<file path="src/rtl/addr_data_queue_if.sv">
`timescale 1ns/1ps
`default_nettype none
// +----------------------------------------------------------------------------+
// | Module      : addr_data_queue_if                                           |
// | Description : Handshake/status bundle for addr_data_queue.                 |
// |               master = producer/consumer side, slave = the queue itself.   |
// |   in_valid/in_ready/in_addr/in_data : push side                            |
// |   out_valid/out_ready/out_addr/out_data : pop side (front of queue)        |
// |   flush : synchronous clear; count/empty/full : occupancy status          |
// | Revision    : 1.0  initial release                                         |
// +----------------------------------------------------------------------------+
interface addr_data_queue_if #(
  parameter int AW    = 32,
  parameter int DW    = 32,
  parameter int DEPTH = 16
);
  localparam int CW = $clog2(DEPTH) + 1;

  logic          in_valid;
  logic          in_ready;
  logic [AW-1:0] in_addr;
  logic [DW-1:0] in_data;
  logic          out_valid;
  logic          out_ready;
  logic [AW-1:0] out_addr;
  logic [DW-1:0] out_data;
  logic          flush;
  logic [CW-1:0] count;
  logic          empty;
  logic          full;

  modport master (
    output in_valid, in_addr, in_data, out_ready, flush,
    input  in_ready, out_valid, out_addr, out_data, count, empty, full
  );

  modport slave (
    input  in_valid, in_addr, in_data, out_ready, flush,
    output in_ready, out_valid, out_addr, out_data, count, empty, full
  );
endinterface
`default_nettype wire

</file>
<file path="src/rtl/addr_data_queue.sv">
`timescale 1ns/1ps
`default_nettype none
// +----------------------------------------------------------------------------+
// | Module      : addr_data_queue                                              |
// | Description : Register-based address/data queue, FIFO or LIFO order,       |
// |               first-word-fall-through front, valid/ready on both sides.    |
// |   clk  : clock, all state on rising edge                                   |
// |   rst  : asynchronous active-high reset (count and pointers only)          |
// |   bus  : addr_data_queue_if.slave (push, pop, flush, count/empty/full)     |
// | Revision    : 1.0  initial release                                         |
// +----------------------------------------------------------------------------+
module addr_data_queue #(
  parameter int AW    = 32,
  parameter int DW    = 32,
  parameter int DEPTH = 16,
  parameter int LIFO  = 0
) (
  input wire logic          clk,
  input wire logic          rst,
  addr_data_queue_if.slave  bus
);
  localparam int CW = $clog2(DEPTH) + 1;
  localparam int PW = $clog2(DEPTH);
  localparam logic [CW-1:0] c_depth = CW'(DEPTH);

  logic [AW+DW-1:0] r_mem [DEPTH];
  logic [CW-1:0]    r_count;

  logic          w_full;
  logic          w_empty;
  logic          w_push;
  logic          w_pop;
  logic [PW-1:0] w_wr_idx;
  logic [PW-1:0] w_rd_idx;

  // Status is decoded from the count register only, so in_ready never
  // depends on out_ready and there is no input-to-output path.
  assign w_full  = (r_count == c_depth);
  assign w_empty = (r_count == '0);
  assign w_push  = bus.in_valid & ~w_full;
  assign w_pop   = bus.out_ready & ~w_empty;

  assign bus.in_ready  = ~w_full;
  assign bus.out_valid = ~w_empty;
  assign bus.empty     = w_empty;
  assign bus.full      = w_full;
  assign bus.count     = r_count;

  always_ff @(posedge clk or posedge rst) begin
    if (rst) begin
      r_count <= '0;
    end else if (bus.flush) begin
      r_count <= '0;
    end else if (w_push && !w_pop) begin
      r_count <= r_count + CW'(1);
    end else if (w_pop && !w_push) begin
      r_count <= r_count - CW'(1);
    end
  end

  generate
    if (LIFO != 0) begin : g_lifo
      logic [PW-1:0] w_top;
      // At count == DEPTH the low bits wrap to 0, so top lands on DEPTH-1.
      assign w_top    = r_count[PW-1:0] - PW'(1);
      assign w_rd_idx = w_top;
      // Simultaneous push/pop replaces the entry being handed out.
      assign w_wr_idx = w_pop ? w_top : r_count[PW-1:0];
    end else begin : g_fifo
      logic [PW-1:0] r_wp;
      logic [PW-1:0] r_rp;
      always_ff @(posedge clk or posedge rst) begin
        if (rst) begin
          r_wp <= '0;
          r_rp <= '0;
        end else if (bus.flush) begin
          r_wp <= '0;
          r_rp <= '0;
        end else begin
          if (w_push) r_wp <= r_wp + PW'(1);
          if (w_pop)  r_rp <= r_rp + PW'(1);
        end
      end
      assign w_wr_idx = r_wp;
      assign w_rd_idx = r_rp;
    end
  endgenerate

  // Storage is deliberately not reset; only occupancy defines validity.
  always_ff @(posedge clk) begin
    if (w_push && !bus.flush) begin
      r_mem[w_wr_idx] <= {bus.in_addr, bus.in_data};
    end
  end

  assign {bus.out_addr, bus.out_data} = r_mem[w_rd_idx];
endmodule
`default_nettype wire

</file>
<file path="src/flat_wrapper.sv">
// flat-port wrapper written by rule: the top's interface ports become plain ports
module addr_data_queue_flat 
#(
  parameter int AW    = 32,
  parameter int DW    = 32,
  parameter int DEPTH = 16,
  parameter int LIFO  = 0
)
  (clk, rst, bus_in_valid, bus_in_addr, bus_in_data, bus_out_ready, bus_flush, bus_in_ready, bus_out_valid, bus_out_addr, bus_out_data, bus_count, bus_empty, bus_full);
  addr_data_queue_if #(.AW(AW), .DW(DW), .DEPTH(DEPTH)) bus_i ();
  input wire logic clk;
  input wire logic rst;
  input wire logic [$bits(bus_i.in_valid)-1:0] bus_in_valid;
  input wire logic [$bits(bus_i.in_addr)-1:0] bus_in_addr;
  input wire logic [$bits(bus_i.in_data)-1:0] bus_in_data;
  input wire logic [$bits(bus_i.out_ready)-1:0] bus_out_ready;
  input wire logic [$bits(bus_i.flush)-1:0] bus_flush;
  output wire logic [$bits(bus_i.in_ready)-1:0] bus_in_ready;
  output wire logic [$bits(bus_i.out_valid)-1:0] bus_out_valid;
  output wire logic [$bits(bus_i.out_addr)-1:0] bus_out_addr;
  output wire logic [$bits(bus_i.out_data)-1:0] bus_out_data;
  output wire logic [$bits(bus_i.count)-1:0] bus_count;
  output wire logic [$bits(bus_i.empty)-1:0] bus_empty;
  output wire logic [$bits(bus_i.full)-1:0] bus_full;
  assign bus_i.in_valid = bus_in_valid;
  assign bus_i.in_addr = bus_in_addr;
  assign bus_i.in_data = bus_in_data;
  assign bus_i.out_ready = bus_out_ready;
  assign bus_i.flush = bus_flush;
  assign bus_in_ready = bus_i.in_ready;
  assign bus_out_valid = bus_i.out_valid;
  assign bus_out_addr = bus_i.out_addr;
  assign bus_out_data = bus_i.out_data;
  assign bus_count = bus_i.count;
  assign bus_empty = bus_i.empty;
  assign bus_full = bus_i.full;
  addr_data_queue #(.AW(AW), .DW(DW), .DEPTH(DEPTH), .LIFO(LIFO)) u_core (.clk(clk), .rst(rst), .bus(bus_i));
endmodule
</file>
<file path="config.mk">
export PLATFORM = ihp-sg13g2
export DESIGN_NAME = addr_data_queue_flat
export DESIGN_NICKNAME = d
export VERILOG_FILES = /design/src/rtl/addr_data_queue_if.sv /design/src/rtl/addr_data_queue.sv /design/src/flat_wrapper.sv
export SDC_FILE = /design/constraint.sdc
export NUM_CORES = 1
export LEC_CHECK = 0
export ABC_AREA = 1
export BUFFER_PORTS_ARGS = -buffer_cell sg13g2_buf_2
export CAP_MARGIN = 20
export CELL_PAD_IN_SITES_DETAIL_PLACEMENT = 0
export CELL_PAD_IN_SITES_GLOBAL_PLACEMENT = 1
export CORE_AREA = 22 22 490 493
export DETAILED_ROUTE_END_ITERATION = 8
export DIE_AREA = 0 0 512 515
export PLACE_DENSITY_LB_ADDON = 0.1
export REMOVE_ABC_BUFFERS = 1
export SLEW_MARGIN = 20
export SYNTH_ARGS = -nofsm -noshare
export SYNTH_HDL_FRONTEND = slang
export SYNTH_SLANG_ARGS = --single-unit
</file>
<file path="constraint.sdc">
create_clock -name clk -period 2 [get_ports clk]
set_clock_uncertainty 0.1 [all_clocks]
set_input_delay 0.4 -clock clk [delete_from_list [all_inputs] [get_ports clk]]
set_output_delay 0.4 -clock clk [all_outputs]
set_load 0.02 [all_outputs]
</file>
# == Word level (Yosys, flattened, before mapping) ==
# Memory sizes are Yosys's and may differ from the RTL's.
# Index checks and enable logic that the tools add are counted.
# op_classes
bitwise,4
mux,9
reduce_logical,10
eq_ne,1
addsub,4
# ops
operator,n
$mux W4,4
$mux W5,3
$add A4 B1 Y4 const B,2
$add A5 B1 Y5 const B,1
$eq A5 B5 Y1 const B,1
$logic_not A5 Y1,1
$sub A5 B1 Y5 const B,1
$reduce_bool A2 Y1,2
$logic_and A1 B1 Y1,3
$logic_not A1 Y1,3
$reduce_bool A3 Y1,1
$and A1 B1 Y1,2
$mux W1,2
$not A1 Y1,2
# word_totals
mem_bits_rw,1024
mem_count,1
elab_cells,32
output_inout_bits,73
ff_bits,13
# memory_table
name,words,word_bits,rd,rd_ports_with_merged_regs,write_ports,line,text
u_core.r_mem,16,64,1,0,1,addr_data_queue.sv:26,logic [AW+DW-1:0] r_mem [DEPTH];

# == Depth between registers and ports, before layout ==
# logic_depth
ltp_word,8
mapped_depth,15
mapped_depth_nobuf,14

# == Worst setup path after synthesis ==
# OpenSTA, ideal clock, no wires.
# synth_path
kind,register -> output
startpoint,register u_core.g_fifo.r_rp[0]
endpoint,output port bus_out_data[13]
t_arrival_ns,1.093
t_required_ns,1.500
slack_ns,0.407
path_buffers,4
path_stages_with_launch,11
path_cell_list,dfrbpq_1 buf_2 nor2_1 buf_4 inv_1 buf_2 buf_1 nor2_1 nor4_1 nor3_1 nor2_1
# synth_between
elab_chain_len,1
# synth_rtl
element,line,text
"start, declared",addr_data_queue.sv:71,logic [PW-1:0] r_rp;
"start signal, assigned",addr_data_queue.sv:81,if (w_pop) r_rp <= r_rp + PW'(1);
$mem_v2 Z16 W64,n/a,
"end, declared",flat_wrapper.sv:21,output wire logic [$bits(bus_i.out_data)-1:0] bus_out_data;
# Every way passes these cells.

# == Final worst setup path ==
# layout_path
startpoint,register u_core.g_fifo.r_rp[0]
endpoint,output port bus_out_data[7]
# Same word-level chain as after synthesis.

==> qor.log <==
qor: outcome.run_status finished with violations
qor: outcome.violated_checks max-fanout violations, negative setup slack
qor: route.drt_drc_violations_left 0
qor: logic_synthesis.synth-compound-area-share 0.163
qor: logic_synthesis.post-synth-top-area-fraction 0.582
qor: route.wl_per_cell 28.7 µm
qor: logic_synthesis.synth.cell_area 87,200 µm²
qor: sta.postLayoutSetupSlackWorst -0.183 ns
qor: sta.least_margin_pin_slew 0.335 ns
qor: critical_path.critPathRequiredTime 1.50 ns
qor: route.num_vias 39,900
qor: critical_path.cp_max_fo 6
qor: grt.antenna_found_initial 1
qor: critical_path.critical_path_arrival 1.68 ns
qor: cells_and_area.finish.net_count 7,188
qor: logic_synthesis.seq_area_frac_synth 0.582
qor: clocking.tritoncts built
qor: die.horizontal_extent_of_the_die 512 µm
qor: sta.setup-tns-final -7.02 ns
qor: route.detail_route.vias_per_cell 5.60
qor: clocking.cts_max_level 5
qor: logic_synthesis.synth.distinct_cells 31
qor: sta.hold_viol 0
qor: worst_hold_path.timing.hold.worst.start bus_in_data[12]
qor: logic_synthesis.synth_warnings 1
qor: logic_synthesis.post_synth_inst_count 5,315
qor: sta.fanout_violations 1
qor: worst_hold_path.min_path_type input pin to flip-flop
qor: cells_and_area.antennaDiodeCount 0
qor: grt.grt_pass1_vias 41,200
qor: pwr.post-layout-total-power 0.0661 W
qor: critical_path.reg_to_reg_startpoint u_core.bus.count[2]
qor: critical_path.worst_path_max_delay_cell sg13g2_dfrbpq_2
qor: grt.global_route.overflow_total 0
qor: logic_synthesis.synth_area_leaders sg13g2_dfrbpq_1 58%, sg13g2_o21ai_1 13%, sg13g2_nand2_1 8.8%
qor: critical_path.worst_setup_path_end_kind primary output
qor: critical_path.critPathKind flip-flop to primary output
qor: pwr.power.leakage 7230 nW
qor: job.drv_cap 0
qor: sta.final-setup-viol-count 64
qor: die.y_dimension_of_the_die 515 µm
qor: die.die_area 264,000 µm²
qor: sta.relSlewSlack 0.866
qor: sta.timing.final.crit_period 2.18 ns
qor: clocking.cts_inserted_buffers 179
qor: worst_hold_path.holdPathStages 3
qor: logic_synthesis.yosysTopAreaCell sg13g2_dfrbpq_1
qor: logic_synthesis.synth_comb_area_leader simple AND/OR/NAND/NOR gates
qor: sta.final_cycle_utilization_of_the_critical_path 1.09
qor: route.wl 205,000 µm
qor: critical_path.path_cells inv_4 -> nor2_2 -> inv_4 -> buf_16 -> buf_2 -> nor2_2 -> nor3_1 -> a221oi_1 -> nor2_1 -> buf_2 -> buf_8
qor: cells_and_area.drive_gt1_frac 0.167
qor: cells_and_area.filler_cell_count 12,400
qor: clocking.clk-insertion-delay-late 0.42 ns
qor: placed_design.place.port_buffers 141
qor: worst_hold_path.whs_endpoint u_core.r_mem[14][12]
qor: clocking.cts-root-to-sink-buffers 4
qor: route.drt_pre_antenna_iters 5
qor: sta.maxSlewViolCount 0
qor: critical_path.critical_path.max_stage_delay 0.24 ns
qor: clocking.clock_sink_count 1,037
qor: logic_synthesis.synth_simple_gate_area_share 0.181
qor: sta.setup_repair_after_global_routing_missed_its_margin true
qor: cells_and_area.syn_to_layout_area_delta 32.0%
qor: logic_synthesis.synth-xor-area-share 0.000333
qor: pwr.vdd_ir_drop_max 19.8 mV
qor: grt.grtUsageTotal 0.0983
qor: grt.grt_pass1_wl 303,000 µm
qor: sta.achievable-frequency 0.458 GHz
qor: sta.fin_worst_hold_slack 0.107 ns
qor: route.postRouteAntennaNets 0
qor: grt.grt_start_max_net_pins 17
qor: placed_design.gp_congestion 0.491
qor: pwr.power_per_cell_area 574 nW/µm²
qor: clocking.cts_root_buffer sg13g2_buf_16
qor: logic_synthesis.postSynthRegisterBits 1,037
qor: logic_synthesis.synthMuxAreaShare 0.00104
qor: die.num_rows 124
qor: critical_path.r2r_setup_slack 0.16 ns
qor: die.tap_cells 0
qor: die.start_util 0.398
qor: clocking.worst_setup_hold_path_clk_slew 0.02 ns
qor: placed_design.detailedPlacementHpwl 151,000 µm
qor: critical_path.worst_r2r_endpoint u_core.r_mem[2][17]
qor: critical_path.worst_r2r_path_depth 14
qor: critical_path.worstSetupStartpointType flip-flop
qor: die.io_pins 142
qor: route.drt_iter0_markers 1,364
qor: cells_and_area.util_after_layout 0.525
qor: logic_synthesis.synthesis.area_per_instance 16.4 µm²
qor: die.design.core.area 219,000 µm²
[critical path: cells and delay by family (launching register included)]
family                 cells  cell delay [ns]
and+or+nand+nor            4             0.27
DFF                        1             0.24
AOI/OAI and AO/OA          1             0.20
buffers and inverters      6             0.56
[metal layers]
layer	vias to the layer above	track usage	wire length (µm)
Metal1	21200	-	-
Metal2	18400	0.222	104000
Metal3	326	0.175	98500
Metal4	2	0.000378	1960
Metal5	-	0	1
[layout by cell type, fill, tap and decap left out, types with 106 or more instances in the layout]
cell type / count
sg13g2_inv_1: 219
sg13g2_nor2_2: 106
sg13g2_tiehi: 1024
sg13g2_nand2_1: 1062
sg13g2_buf_1: 394
sg13g2_o21ai_1: 1293
sg13g2_nor2_1: 504
sg13g2_buf_4: 125
sg13g2_dfrbpq_1: 1032
sg13g2_nor4_2: 121
sg13g2_buf_2: 265
sg13g2_buf_16: 245
sg13g2_a21oi_1: 166
sg13g2_buf_8: 176
[worst max-delay path by stage]
stage	to	from
floorplan	bus_out_addr[20]	u_core.g_fifo.r_rp[2]
global placement	bus_out_addr[28]	u_core.g_fifo.r_rp[0]
detailed placement	u_core.r_mem[10][14]	bus_in_valid
CTS	bus_out_addr[7]	u_core.g_fifo.r_rp[1]
global route	bus_out_data[0]	u_core.g_fifo.r_rp[0]
finish	bus_out_data[7]	u_core.g_fifo.r_rp[0]
[stage by stage]
stage          instance area (µm²)  std cells  worst slack, ns
6_report                    115000       7120           -0.183
5_1_grt                     115000       7120           -0.370
4_1_cts                     112000       7098           -0.317
3_5_place_dp                 99900       6862           -0.210
3_3_place_gp                 99900       6860          -0.0887
2_1_floorplan                89600       5874            -3.86
[area by class of cell]
type | count | area, µm² | share of cell area
clock buffers | 182 | 8230 | 0.0715
inverters | 231 | 1320 | 0.0114
multi-input cells | 3582 | 32500 | 0.283
flip-flops and latches | 1037 | 50800 | 0.441
tie cells | 1024 | 7430 | 0.0646
repair buffers | 1064 | 14800 | 0.128
[synth_stat cells]
library cell	n
sg13g2_a21oi_1	186
sg13g2_a21oi_2	7
sg13g2_a221oi_1	26
sg13g2_a22oi_1	28
sg13g2_and3_1	4
sg13g2_buf_1	174
sg13g2_buf_16	2
sg13g2_buf_2	117
sg13g2_buf_4	158
sg13g2_buf_8	13
sg13g2_dfrbpq_1	1037
sg13g2_inv_1	225
sg13g2_inv_2	4
sg13g2_inv_4	2
sg13g2_mux2_1	5
sg13g2_nand2_1	1063
sg13g2_nand2_2	14
sg13g2_nand2b_1	30
sg13g2_nand3_1	17
sg13g2_nand3b_1	4
sg13g2_nand4_1	1
sg13g2_nor2_1	605
sg13g2_nor2_2	5
sg13g2_nor2b_1	17
sg13g2_nor2b_2	2
sg13g2_nor3_1	121
sg13g2_nor3_2	3
sg13g2_nor4_1	149
sg13g2_o21ai_1	1293
sg13g2_tiehi	1
sg13g2_xnor2_1	2
[power by group]
group	internal, W	switching [W]	total, W
Combinational	0.00603	0.00652	0.0126
Clock	0.0132	0.00660	0.0198
Sequential	0.0326	0.00114	0.0337
[logic make-up (layout without fill, tap and decap cells)]
logic type / after synthesis / count (layout)
muxes: 5 / 5
AOI/OAI and AO/OA: 1540 / 1540
other: 1 / 1024
xor gates and xnor gates: 2 / 2
buffers and inverters: 695 / 1477
DFF: 1037 / 1037
and+or+nand+nor: 2035 / 2035
[what timing repair did]
| item | in CTS | in global routing |
|---|---|---|
| gates resized for setup | 400 | 318 |
| hold buffers | 41 | 0 |
| endpoints found under the setup margin | 81 | 103 |
| endpoints found under the hold margin | 41 | 0 |
| pin swaps | 90 | 150 |
| setup buffers | 22 | 28 |
[flip-flops by register name, summed over array words and instances, names as in the netlist]
| register | flops |
|---|---|
| u_core.r_mem | 1024 |
| u_core.bus.count | 5 |
| u_core.g_fifo.r_rp | 4 |
| u_core.g_fifo.r_wp | 4 |
Note: power is estimated with default switching activity, not from simulation.
